**src/rtl/mac_seq_pkg.sv**
```systemverilog
// rtl/mac_seq_pkg.sv - shared state encoding and defaults for the MAC array job sequencer
package mac_seq_pkg;

  localparam int DEF_N_MACS = 4;
  localparam int DEF_ACC_W  = 16;
  localparam int DEF_LEN_W  = 8;

  localparam int SEQ_TIMEOUT_CYCLES = 255;

  typedef enum logic [2:0] {
    S_IDLE,
    S_CLEAR,
    S_FEED,
    S_DRAIN,
    S_DONE
  } seq_state_t;

endpackage

```
**src/rtl/skew_line.sv**
```systemverilog
// rtl/skew_line.sv - per-column valid shift register that tracks the a_in wavefront
module skew_line
  import mac_seq_pkg::*;
#(
  parameter int N_MACS = DEF_N_MACS
) (
  input  logic              clk,
  input  logic              clear,
  input  logic              shift_in,
  output logic [N_MACS-1:0] bits
);

  // Bit i marks the sample currently sitting at column i of the array.
  always_ff @(posedge clk) begin
    if (clear) begin
      bits <= '0;
    end else begin
      bits <= (bits << 1) | N_MACS'(shift_in);
    end
  end

endmodule

```
**src/rtl/mac_array_sequencer.sv**
```systemverilog
// rtl/mac_array_sequencer.sv - clears, feeds and drains one dot-product job through mac_array
// Optional FEED idle timeout with sticky err is enabled by SEQ_TIMEOUT_EN.
module mac_array_sequencer
  import mac_seq_pkg::*;
#(
  parameter int N_MACS = DEF_N_MACS,
  parameter int ACC_W  = DEF_ACC_W,
  parameter int LEN_W  = DEF_LEN_W
) (
  input  logic              clk,
  input  logic              rst,
  input  logic              start,
  input  logic [LEN_W-1:0]  len,
  input  logic              a_valid,
  input  logic [ACC_W-1:0]  a_data,
  output logic              a_ready,
  output logic [ACC_W-1:0]  arr_a_in,
  output logic [N_MACS-1:0] arr_valid,
  output logic [N_MACS-1:0] arr_clear,
  input  logic [N_MACS-1:0] arr_valid_out,
  output logic              busy,
  output logic              done,
  output logic              err
);

  seq_state_t        state;
  logic [LEN_W-1:0]  len_q;
  logic [LEN_W-1:0]  cnt;
  logic [N_MACS-1:0] skew;
  logic              hs;
  logic              timeout;
  logic              unused_valid_out;

  // a_ready is only ever set in FEED, so it alone qualifies the handshake.
  assign hs               = a_valid & a_ready;
  assign arr_valid        = skew;
  assign unused_valid_out = ^arr_valid_out;

  skew_line #(.N_MACS(N_MACS)) u_skew (
    .clk      (clk),
    .clear    (rst),
    .shift_in (hs),
    .bits     (skew)
  );

`ifdef SEQ_TIMEOUT_EN
  logic [7:0] idle_cnt;

  assign timeout = (state == S_FEED) && !hs && (idle_cnt == 8'(SEQ_TIMEOUT_CYCLES));

  always_ff @(posedge clk) begin
    if (rst || state != S_FEED || hs) begin
      idle_cnt <= '0;
    end else if (idle_cnt != 8'(SEQ_TIMEOUT_CYCLES)) begin
      idle_cnt <= idle_cnt + 8'd1;
    end
  end

  always_ff @(posedge clk) begin
    if (rst) begin
      err <= 1'b0;
    end else if (state == S_IDLE && start) begin
      err <= 1'b0;
    end else if (timeout) begin
      err <= 1'b1;
    end
  end
`else
  assign timeout = 1'b0;
  assign err     = 1'b0;
`endif

  always_ff @(posedge clk) begin
    if (rst) begin
      state     <= S_IDLE;
      len_q     <= '0;
      cnt       <= '0;
      arr_a_in  <= '0;
      arr_clear <= '0;
      a_ready   <= 1'b0;
      busy      <= 1'b0;
      done      <= 1'b0;
    end else begin
      arr_clear <= '0;
      done      <= 1'b0;
      if (hs) begin
        arr_a_in <= a_data;
      end
      unique case (state)
        S_IDLE: begin
          if (start) begin
            len_q     <= len;
            cnt       <= '0;
            arr_clear <= '1;
            busy      <= 1'b1;
            state     <= S_CLEAR;
          end
        end
        S_CLEAR: begin
          if (len_q == '0) begin
            done  <= 1'b1;
            state <= S_DONE;
          end else begin
            a_ready <= 1'b1;
            state   <= S_FEED;
          end
        end
        S_FEED: begin
          if (hs) begin
            cnt <= cnt + LEN_W'(1);
          end
          // Comparing against len-1 keeps cnt from ever wrapping at len = 2^LEN_W-1.
          if ((hs && cnt == len_q - LEN_W'(1)) || timeout) begin
            a_ready <= 1'b0;
            state   <= S_DRAIN;
          end
        end
        S_DRAIN: begin
          if (skew == '0) begin
            done  <= 1'b1;
            state <= S_DONE;
          end
        end
        S_DONE: begin
          busy  <= 1'b0;
          state <= S_IDLE;
        end
        default: state <= S_IDLE;
      endcase
    end
  end

endmodule

```
**config.mk**
```make
export PLATFORM = asap7
export DESIGN_NAME = mac_array_sequencer
export DESIGN_NICKNAME = d
export VERILOG_FILES = /design/src/rtl/mac_seq_pkg.sv /design/src/rtl/skew_line.sv /design/src/rtl/mac_array_sequencer.sv
export SDC_FILE = /design/constraint.sdc
export NUM_CORES = 1
export LEC_CHECK = 0
export ABC_AREA = 1
export BUFFER_PORTS_ARGS = -buffer_cell BUFx2_ASAP7_75t_R
export CORE_MARGIN = 2
export CORE_UTILIZATION = 59
export CORNER = TC
export DETAILED_ROUTE_END_ITERATION = 8
export HOLD_SLACK_MARGIN = 12.0
export PLACE_DENSITY = 0.86
export SLEW_MARGIN = 20
export SYNTH_ARGS = -nofsm -noshare
export SYNTH_HDL_FRONTEND = slang
export SYNTH_SLANG_ARGS = --single-unit
```
**constraint.sdc**
```tcl
# times in ps, capacitances in fF
create_clock -name clk -period 400 [get_ports clk]
set_input_delay 80 -clock clk [delete_from_list [all_inputs] [get_ports clk]]
set_output_delay 80 -clock clk [all_outputs]
set_load 1 [all_outputs]
```
After elaboration in Yosys (flattened, before gate mapping)
Cells that the tools add are included.
- logic and storage cells: 54
- bits in registers: 46
- bitwise logic cells: 3
- add/subtract/negate cells: 2
- equality and inequality tests: 10
- multiplexer cells: 17
- reductions and logical operators: 13
- operators by type and width (kind ; number):
    two-way mux 8 bit ; 2
    case mux 8 bit (2 select lines) ; 1
    two-way mux 3 bit ; 4
    case mux 3 bit (4 select lines) ; 1
    != test 2 bit (second input constant) ; 5
    AND reduction 3 bit ; 3
    adder 8 x 1 -> 8 bit (second input constant) ; 1
    equality test 8 bit ; 1
    logical NOT 8 bit ; 1
    subtractor 8 x 1 -> 8 bit (second input constant) ; 1
    equality test 3 x 2 -> 1 bit (second input constant) ; 2
    case mux 1 bit (2 select lines) ; 3
    nonzero test 2 bit ; 3
    two-way mux 1 bit ; 5
    logical NOT 4 bit ; 1
    two-way mux 4 bit ; 1
    OR 4 x 1 -> 4 bit ; 1
    AND reduction 2 bit ; 2
    equality test 3 x 1 -> 1 bit (second input constant) ; 1
    equality test 3 bit (second input constant) ; 1
    logical NOT 3 bit ; 1
    OR reduction 2 bit ; 1
    bitwise AND 1 bit ; 1
    logical AND 1 bit ; 1
    NOT 1 bit ; 1

Logic depth before layout (Yosys ltp)
Gate-level depths: netlist (run 1).
- word-level depth: 5
- depth in mapped cells: 11

Modules after synthesis
Synthesis (run 1) repeated with hierarchy kept, for this count alone.
- cell total of the unflattened synthesis: 279
- area, all modules: 35.021 um2
- by module, submodules not included (module ; seq. area each (um2) ; area each (um2) ; cells an instance ; times used):
    mac_array_sequencer ; 11.372 ; 33.286 ; 266 ; 1
    skew_line ; 1.166 ; 1.735 ; 13 ; 1

Least setup slack after synthesis (run 1)
OpenSTA, ideal clock, no wires.
- path kind: register to register
- start point: register len_q[2]
- end point: register state[0]
- cell stages (with the launch flop): 10
- path slack: 140.6 ps
- arrival time: 238.4 ps
- period minus slack after synthesis: 259.4 ps
- buffers on the path: 0
- path through: DFFHQNx1 > INVx1 > NOR2x2 > NAND2x2 > XNOR2x2 > AOI21x1 > NAND2x1 > OAI21x1 > NAND2x1 > AOI21x1
- cells in the longest elaborated chain, start to end: 5
- ends and longest elaborated chain (item ; RTL line ; text):
    from (decl) ; mac_array_sequencer.sv:27 ; logic [LEN_W-1:0] len_q;
    from (signal assigned) ; mac_array_sequencer.sv:92 ; len_q <= len;
    subtractor 8 x 1 -> 8 bit ; mac_array_sequencer.sv:113 ; if ((hs && cnt == len_q - LEN_W'(1)) || timeout) begin
    equality test 8 bit ; mac_array_sequencer.sv:113 ;
    logical AND 1 bit ; mac_array_sequencer.sv:113 ;
    != test 2 bit (no source line) ; -- ;
    AND reduction 3 bit (no source line) ; -- ;
    to (signal assigned) ; mac_array_sequencer.sv:115 ; state <= S_DRAIN;
    to (signal assigned) ; mac_array_sequencer.sv:121 ; state <= S_DONE;
    to (signal assigned) ; mac_array_sequencer.sv:126 ; state <= S_IDLE;
    to (decl) ; mac_array_sequencer.sv:26 ; seq_state_t state;
Every way passes these cells.
A chain may end at the register's enable or synchronous reset.

Worst setup path after layout (run 1)
- start point: register len_q[0]
- end point: register a_ready
- cells in the longest elaborated chain, start to end: 5
- elaborated cells on any way between the ends: 7
- classes of those cells: 1 x add/sub; 3 x eq/ne; 3 x reduce/logical
- ends and longest elaborated chain (item ; RTL line ; text):
    subtractor 8 x 1 -> 8 bit ; mac_array_sequencer.sv:113 ;
    equality test 8 bit ; mac_array_sequencer.sv:113 ;
    logical AND 1 bit ; mac_array_sequencer.sv:113 ;
    != test 2 bit (no source line) ; -- ;
    AND reduction 3 bit (no source line) (*) ; -- ;
    to (signal assigned) ; mac_array_sequencer.sv:80 ; a_ready <= 1'b0;
    to (signal assigned) ; mac_array_sequencer.sv:104 ; a_ready <= 1'b1;
    to (signal assigned) ; mac_array_sequencer.sv:114 ; a_ready <= 1'b0;
    to (decl) ; mac_array_sequencer.sv:16 ; output logic a_ready,
Mark *: on every way between the ends. The rest lies on a longest branch, timed or not.

==> flow_metrics.py, run 1 <==
metrics = {
    "clocking": {
        "insertion_delay_ps": 56,
        "cts_hold_buf": 0,
        "clkSlewWorstSetupHoldPaths_ps": 40,
        "htreeDepth": 2,
        "clkSinkCount": 43,
        "clock_path_buffers": 2,
        "postCtsSetupBuffers": 0,
        "cts_buffers": 5,
        "root_buffer": "BUFx2",
        "cts_tree": "done",
        "ctsResizeCount": 0,
    },
    "sta": {
        "setup_tns_ps": 0,
        "finalClockSkew_ps": 5.24,
        "finalWorstSetupSlack_ps": 107,
        "fin_crit_sh_pct": 73.3,
        "rsz0062_at_grt": "no",
        "period_needed_ps": 293,
        "worst_pin_slew_ps": 90.7,
        "setup_violations": 0,
        "finalHoldViolations": 0,
        "max_slew_margin_pct": 71.7,
        "timing.fmax_ghz": 3.41,
        "slew_violations": 0,
    },
    "cells_and_area": {
        "num_antenna_cells": 0,
        "area_growth_pct": 15.0,
        "final_nets": 361,
        "final_cell_area_um2": 39.8,
        "drive_above_1_share_pct": 38.9,
    },
    "setup_path": {
        "crit_required_ps": 441,
        "r2r_start": "len_q[0]",
        "crit_path_start_kind": "flip-flop",
        "rrSetupSlack_ps": 107,
        "reg2reg_depth": 9,
        "crit_path_end_kind": "flip-flop",
        "arrival_ps": 334,
        "reg2reg_to": "a_ready",
        "worst-path-max-fanout": 5,
        "worst-setup-path-type": "reg -> reg",
    },
    "floorplanning": {
        "num_rows": 27,
        "pin_count": 60,
        "core_um2": 55.1,
        "start_util_pct": 62.9,
        "die_y_um": 11.7,
        "die_x_um": 11.7,
        "die-area_um2": 136,
    },
    "synth": {
        "yosys.area.top_type_share_pct": 36.2,
        "synth_fp_nets": 314,
        "synth.area.top_cells": "DFFHQNx1, OA21x2, INVx1, NAND2x1, AOI21x1",
        "synth_top_area_cell": "DFFHQNx1",
        "seq_area_frac_synth_pct": 36.2,
        "synth_area_per_cell_um2": 0.123,
        "synth_area_um2": 34.7,
        "yosysWarnings": 1,
        "yosys_register_bits": 43,
        "ys_types": 33,
        "synthCells": 282,
    },
    "place": {
        "place_area_um2": 39.0,
        "dp_hpwl_um": 504,
        "io_buffers": 54,
        "place_ws_ps": 100,
        "place_congestion": 0.523,
    },
    "power": {
        "p_seq_share_pct": 37.8,
        "p_per_area_nw_per_um2": 12700,
        "power_frac_clock_pct": 15.9,
        "ir_worst_vdd_mv": 3.01,
        "power_leakage_nw": 34.9,
        "intPower_mw": 0.313,
        "swShare_pct": 38.0,
        "finalPower_mw": 0.505,
        "p_switching_mw": 0.192,
        "p_comb_share_pct": 46.3,
    },
    "drt": {
        "wl_m3_um": 283,
        "drt_pass1_iterations": 3,
        "wl_m4_um": 47,
        "drc": 0,
        "drt_wl_total_um": 617,
        "vias": 2293,
        "via_per_inst": 5.99,
        "route.antenna.remaining_nets": 0,
        "wl_per_cell_um": 1.61,
        "dr.first_iter.drc_count": 32,
        "wl_m2_um": 233,
    },
    "grt": {
        "grt_pass1_vias": 2228,
        "grt_max_degree": 21,
        "grt_pass1_wl_mm": 1.01,
        "grt_overflow": 0,
        "grt_util_all_layers_pct": 5.75,
    },
    "worst_hold_path": {
        "holdCritPathClass": "in -> reg",
        "hp-start": "len[4]",
        "min_to": "len_q[4]",
        "hold_depth": 2,
    },
    "job": {
        "drv_cap": 0,
    },
    "run_status": {
        "status": "completed",
    },
}
-- state kept, by name (all words and copies together), names as in the netlist --
register	count
len_q	8
state	3
done	1
busy	1
arr_clear	1
u_skew.bits	4
a_ready	1
cnt	8
arr_a_in	16
-- cells by family (layout without fill, tap and decap cells) --
group                     after synthesis  in the layout  share of synthesized area [%]
DFF                                    43             43                           36.2
other                                   1              1                          0.126
and+or+nand+nor                        77             77                           22.9
AOI/OAI and AO/OA                      72             72                           22.8
xor gates and xnor gates               13             13                           6.14
buffers and inverters                  76            123                           11.8
-- metal layers --
layer  up-vias  share of wire [%]  GRT usage [%]
M1         960                  -              -
M2        1177                 38           11.6
M3         112                 46           10.9
M4          44                7.6           2.35
M5           0                8.4           3.26
M6           0                  0              0
M7           -                  0              0
-- metrics by stage --
step / util (%) / hold slack, ps / std cells
floorplan: - / 56.2 / 282
global placement: 70.7 / 58.9 / 376
detailed placement: 70.7 / 58.5 / 376
CTS: 72.3 / 38.6 / 383
global route: 72.3 / 34.6 / 383
finish: 72.3 / 39.0 / 383
-- worst max-delay path: stages (launching register included) --
cell	delay, ps
DFFHQNx1	90
NAND2x2	36
NOR2x2	22
XOR2x1	29
XOR2x2	35
INVx2	9
NOR2x1	11
NAND2x1	19
OAI21x1	14
AOI21x1	13
-- how the worst max path moves through the flow --
stage	depth (start not counted)	endpoint	startpoint	slack [ps]
floorplan	9	state[0]	len_q[2]	141
global placement	10	cnt[3]	a_valid	103
finish	9	a_ready	len_q[0]	107
CTS	9	a_ready	len_q[0]	107
global route	9	state[0]	len_q[0]	97
detailed placement	10	cnt[3]	a_valid	100
-- cell usage in the layout (no fill, tap or decap), types with 5 or more instances in the layout --
cell,netlist,final
AO22x1,8,8
NAND3x1,5,5
OA21x2,33,33
DFFHQNx1,43,43
INVx1,56,56
NOR2x1,17,17
BUFx2,12,59
AOI21x1,16,16
NOR2x2,5,5
AND3x1,5,5
XOR2x2,8,8
OR3x1,6,6
NAND2x1,26,26
OAI21x1,9,9
-- cell type report --
cell class	count	area, um^2
clock buffers	6	0.802
clock inverters	1	0.0729
fillers	307	15.3
inverters	60	2.73
multi-input cells	162	18.0
flip-flops and latches	43	12.5
well taps	54	1.57
tie cells	1	0.0437
repair buffers	56	4.11
-- power groups by stage --
stage	Combinational (mW)	Sequential, mW	Clock, mW
global placement	0.232	0.197	0
CTS	0.236	0.191	0.0809
floorplan	0.207	0.193	0
detailed placement	0.234	0.198	0
global route	0.247	0.192	0.0850
finish	0.234	0.191	0.0805
-- cells in the mapped netlist (all sizes together) --
cell type and number:
OA21 33, OR3 7, AOI21 16, DFFHQN 43
AND3 5, AO22 8, NAND3 6, OAI21 9
OA211 2, AND4 1, OR4 1, BUF 16
INV 60, XNOR2 3, AND2 5, NAND2 30
XOR2 10, AO21 4, TIELO 1, NOR2 22
Power figures use the tool's default switching activity.
==> inputs of run 2 (changes only) <==
ABC_AREA = 0   (was 1)
CORE_UTILIZATION = 54   (was 59)
PLACE_DENSITY = 0.81   (was 0.86)
clock period = 278 ps   (was 400 ps; I/O delays follow)
==> run 2 against run 1 <==
Effect of this change:
- wire length decreased by 2.3%
- total power decreased by 12%
- clock power up 57%
- setup slack worse by 90 ps
- via count fell by 0.87%
- die area shrank 0.63%
- final cell count down 8.4%
- flip-flop and latch count unchanged
- critical endpoint is now cnt[4]
==> flow_metrics.py, run 2 <==
metrics = {
    "sta": {
        "setup_violations": 0,
        "worst_pin_slew_ps": 81.4,
        "rsz0062_at_grt": "no",
        "fin_crit_sh_pct": 94.0,
        "timing.fmax_ghz": 3.83,
        "slew_violations": 0,
        "period_needed_ps": 261,
        "setup_tns_ps": 0,
        "max_slew_margin_pct": 74.6,
        "finalHoldViolations": 0,
        "finalClockSkew_ps": 5.64,
        "finalWorstSetupSlack_ps": 16.6,
    },
    "synth": {
        "synthFlopType": "DFFHQNx1",
        "synth_top_area_cell": "DFFHQNx1",
        "yosys.area.top_type_share_pct": 39.9,
        "synthCells": 243,
        "synth.area.top_cells": "DFFHQNx1, OA211x2, AO21x1, INVx1, NAND2x1",
        "yosysWarnings": 1,
        "seq_area_frac_synth_pct": 39.9,
        "synth_area_um2": 31.4,
        "async_flop_share_pct": 0,
        "synth_area_per_cell_um2": 0.129,
        "synthTopCellsByCount": "DFFHQNx1, INVx1, AO21x1",
        "synth_fp_nets": 275,
        "yosys_register_bits": 43,
        "ys_types": 34,
        "synth_most_common_cell": "DFFHQNx1",
    },
    "cells_and_area": {
        "final_nets": 328,
        "largest_reg_flops": 16,
        "num_antenna_cells": 0,
        "mostFrequentLayoutCells": "BUFx2, DFFHQNx1, INVx1",
        "fin_util_pct": 68.0,
        "regMostFlops": "arr_a_in",
        "top_regs": "arr_a_in x16, cnt x8, len_q x8",
        "layout.cells.non_filler": 351,
        "area_growth_pct": 19.2,
        "drive_above_1_share_pct": 42.4,
        "final_common_cell": "BUFx2",
    },
    "place": {
        "place_ws_ps": 22.7,
        "dp_hpwl_um": 468,
        "placed_cells": 342,
        "io_buffers": 54,
        "place_congestion": 0.567,
    },
    "drt": {
        "vias": 2273,
        "wl_m3_um": 275,
        "drc": 0,
        "wl_m4_um": 49,
        "drt_wl_total_um": 603,
        "via_per_inst": 6.48,
        "wl_m2_um": 245,
        "dr.first_iter.drc_count": 34,
        "wl_per_cell_um": 1.72,
        "drt_pass1_iterations": 4,
        "route.antenna.remaining_nets": 0,
    },
    "floorplanning": {
        "die_x_um": 11.6,
        "die_y_um": 11.6,
        "num_rows": 27,
        "die-area_um2": 135,
        "core_um2": 55.1,
        "start_util_pct": 57.0,
        "pin_count": 60,
    },
    "grt": {
        "grt_util_all_layers_pct": 5.48,
        "grt_max_degree": 30,
        "grt_pass1_wl_um": 982,
        "grt_pass1_vias": 2096,
        "grt_overflow": 0,
    },
    "setup_path": {
        "worst-path-max-fanout": 10,
        "slowest_delay_ps": 76,
        "crit_family": "simple AND/OR/NAND/NOR gates",
        "crit_required_ps": 320,
        "path_cells": "NAND2x1, OR4x1, AO21x1, BUFx6f, OR3x1, AOI21x1",
        "worst-setup-path-type": "reg -> reg",
        "crit_path_start_kind": "flip-flop",
        "worst_path_max_delay_cell": "DFFHQNx1",
        "cp.buffers_inverters": 1,
        "r2r_start": "state[2]",
        "crit_path_end_kind": "flip-flop",
        "crit_cells": 6,
        "reg2reg_to": "cnt[4]",
        "reg2reg_depth": 6,
        "rrSetupSlack_ps": 17,
        "arrival_ps": 303,
    },
    "power": {
        "p_per_area_nw_per_um2": 11800,
        "power_leakage_nw": 33.7,
        "ir_worst_vdd_mv": 2.66,
    },
    "worst_hold_path": {
        "hold_depth": 2,
        "hp-start": "rst",
        "min_to": "u_skew.bits[3]",
        "holdCritPathClass": "in -> reg",
    },
    "clocking": {
        "htreeDepth": 2,
        "clkSlewWorstSetupHoldPaths_ps": 42,
        "insertion_delay_ps": 57,
        "cts_buffers": 5,
        "cts_tree": "done",
        "clkSinkCount": 43,
        "clock_path_buffers": 2,
        "root_buffer": "BUFx2",
    },
    "job": {
        "drv_cap": 0,
    },
    "run_status": {
        "status": "completed",
    },
}
run 2: final cells by class:
type / count / area [um^2]
fill: 291 / 17.7
multi-input combinational: 142 / 15.6
sequential: 43 / 12.5
timing repair buffer: 65 / 5.02
inverter: 38 / 1.68
tap: 54 / 1.57
clock buffer: 7 / 0.919
clock inverter: 1 / 0.102
tie: 1 / 0.0437
run 2: how the worst max path moves through the flow:
stage | from | to | slack (ps)
2_1_floorplan | state[0] | cnt[3] | 29
3_3_place_gp | state[2] | cnt[4] | 25
3_5_place_dp | state[2] | cnt[4] | 23
4_1_cts | a_ready | a_ready | 10
5_1_grt | state[2] | cnt[4] | 7
6_report | state[2] | cnt[4] | 17
run 2: kinds of logic after synthesis:
group	count (synthesis)	synth area share, %
simple gates	61	18.9
flops	43	39.9
buf+inv	57	10.3
xor+xnor	8	4.13
other cells	1	0.139
compound gates	73	26.6
run 2: metal layers:
metal  part of all wire (%)  up-vias  track usage (%)
M7                        0        -                0
M6                        0        0                0
M5                      5.3        0             2.35
M4                      8.1       40             2.20
M3                       46      140             10.2
M2                       41     1161             12.0
M1                        -      932                -
run 2: stage by stage:
step,instance area [um^2],total power [mW],hold slack (ps)
5_1_grt,37.5,0.455,18.6
3_5_place_dp,36.3,0.324,58.3
4_1_cts,37.4,0.444,18.6
6_report,37.5,0.442,19.6
3_3_place_gp,36.3,0.323,57.8
2_1_floorplan,31.4,0.302,54.4
run 2: where the power goes:
part	switching [mW]	internal, mW
logic	0.0496	0.0590
clock network	0.0635	0.0628
registers	0.00941	0.198
total	0.123	0.320
run 2: what timing repair did:
| item | 4_1_cts | 5_1_grt |
|---|---|---|
| hold buffers | 0 | 0 |
| setup buffers | 0 | 1 |
| endpoints found under the setup margin | 0 | 1 |
| resized for setup | 0 | 0 |
==> inputs of run 3 (changes only) <==
CELL_PAD_IN_SITES_DETAIL_PLACEMENT = 1   (was default)
CELL_PAD_IN_SITES_GLOBAL_PLACEMENT = 1   (was default)
CORE_UTILIZATION = 42   (was 54)
PLACE_DENSITY = default   (was 0.81)
PLACE_DENSITY_LB_ADDON = 0.1   (was default)
==> run 3 against run 2 <==
Effect of this change:
- register-to-register slack better by 9 ps
- critical path depth is 3 lower
- final cell count is 2.6% higher
- via count is 0.13% higher
- critical endpoint is now a_ready
- clock skew is 0.42 ps higher
- non-clock buffer count is 1 higher
- global-route usage is 0.38 points lower
- setup slack worse by 7.7 ps
- die area is 18% higher
- fmax is 2.9% lower
- hold slack better by 1.7 ps
==> flow_metrics.py, run 3 (same netlist as run 2, synthesis figures left out) <==
metrics = {
    "run_status": {
        "status": "completed",
    },
    "drt": {
        "via_per_inst": 6.32,
        "route.antenna.remaining_nets": 0,
        "dr.first_iter.drc_count": 52,
        "highest_layer": "M5",
        "wl_m4_um": 49,
        "drc": 0,
        "wl_m3_um": 315,
        "drt_wl_total_um": 671,
        "wl_m2_um": 261,
        "vias": 2276,
        "drt_pass1_iterations": 3,
        "wl_per_cell_um": 1.86,
    },
    "cells_and_area": {
        "area_growth_pct": 20.4,
        "regMostFlops": "arr_a_in",
        "mostFrequentLayoutCells": "BUFx2, DFFHQNx1, INVx1",
        "num_antenna_cells": 0,
        "largest_reg_flops": 16,
        "final_common_cell": "BUFx2",
        "top_regs": "arr_a_in x16, cnt x8, len_q x8",
        "final_nets": 329,
        "multi_input_area_um2": 15.6,
        "drive_above_1_share_pct": 42.6,
        "fill_cells": 522,
        "regArea_um2": 12.5,
        "fin_util_pct": 52.6,
        "final_cell_area_um2": 37.8,
    },
    "sta": {
        "slew_violations": 0,
        "setup_tns_ps": 0,
        "fin_crit_sh_pct": 96.8,
        "max_slew_margin_pct": 75.0,
        "period_needed_ps": 269,
        "timing.fmax_ghz": 3.72,
        "worst_pin_slew_ps": 79.9,
        "finalClockSkew_ps": 6.06,
        "setup_violations": 0,
        "finalHoldViolations": 0,
        "fin_hold_ws_ps": 21.3,
        "rsz0062_at_grt": "no",
    },
    "job": {
        "drv_cap": 0,
    },
    "floorplanning": {
        "die_y_um": 12.6,
        "pin_count": 60,
        "core_um2": 71.9,
        "die-area_um2": 160,
        "num_rows": 31,
        "start_util_pct": 43.7,
        "die_x_um": 12.6,
    },
    "clocking": {
        "cts_tree": "done",
        "htreeDepth": 2,
        "postCtsSetupBuffers": 0,
        "clkSinkCount": 43,
        "root_buffer": "BUFx2",
        "ctsResizeCount": 0,
        "insertion_delay_ps": 56,
        "clock_path_buffers": 2,
        "cts_hold_buf": 0,
        "clkSlewWorstSetupHoldPaths_ps": 42,
        "cts_buffers": 5,
    },
    "grt": {
        "grt_pass1_wl_mm": 1.09,
        "grt_max_degree": 30,
        "grt_util_all_layers_pct": 5.09,
        "grt_pass1_vias": 2275,
        "grt_overflow": 0,
    },
    "power": {
        "p_per_area_nw_per_um2": 11900,
        "ir_worst_vdd_mv": 2.68,
        "finalPower_mw": 0.450,
        "power_leakage_nw": 34.0,
    },
    "place": {
        "place_congestion": 0.531,
        "io_buffers": 54,
        "place_area_um2": 36.8,
        "dp_hpwl_um": 516,
    },
    "setup_path": {
        "crit_required_ps": 222,
        "arrival_ps": 213,
        "reg2reg_depth": 5,
        "path_cells": "INVx1, BUFx3, BUFx2",
        "crit_family": "buffers and inverters",
        "slowest_delay_ps": 69,
        "worst-path-max-fanout": 18,
        "crit_cells": 3,
        "worst_path_max_delay_cell": "DFFHQNx1",
        "cp.buffers_inverters": 3,
        "worst-setup-path-type": "reg -> out",
        "crit_path_start_kind": "flip-flop",
        "crit_path_end_kind": "output port",
    },
    "worst_hold_path": {
        "hold_depth": 2,
        "holdCritPathClass": "in -> reg",
    },
}
==> run 3: cell count changes in the layout (fill, tap and decap cells not counted), sizes merged <==
cell / change
BUF: +2
INV: -1
==> run 3: cell type report <==
| type | count | share of cell area (%) |
|---|---|---|
| inverters | 38 | 4.43 |
| flip-flops and latches | 43 | 33.1 |
| well taps | 62 | 4.78 |
| clock buffers | 8 | 2.85 |
| tie cells | 1 | 0.116 |
| repair buffers | 66 | 13.5 |
| multi-input cells | 142 | 41.2 |
==> run 3: worst register-to-register path, stage delays in order, from the launching register on <==
cell and delay [ps]:
DFFHQNx1 86, AND3x1 47, AND2x2 26, XNOR2x2 36, AO32x1 34, OA31x2 25
==> run 3: metrics by stage <==
stage,std cells,setup WS (ps)
after floorplan,243,29.4
after global placement,352,30.1
after detailed placement,352,29.3
after CTS,360,8.68
after global routing,360,0.246
final,360,8.97
==> run 3: metal layers <==
metal  vias to the layer above  global-route usage [%]
M1                         934                       -
M2                        1210                    10.4
M3                          90                    9.95
M4                          42                    2.17
M5                           0                    2.38
M6                           0                       0
M7                           -                       0
==> run 3: worst paths after layout <==
path	from	to	slack [ps]
setup reg to reg	len_q[1]	a_ready	26
hold reg to reg	cnt[6]	cnt[6]	55
setup / recovery	a_ready	a_ready	9
hold / removal	rst	u_skew.bits[2]	21
==> run 3: power breakdown <==
group / internal (mW) / switching (mW)
registers: 0.198 / 0.00962
clock network: 0.0724 / 0.0610
logic: 0.0586 / 0.0502
total: 0.329 / 0.121
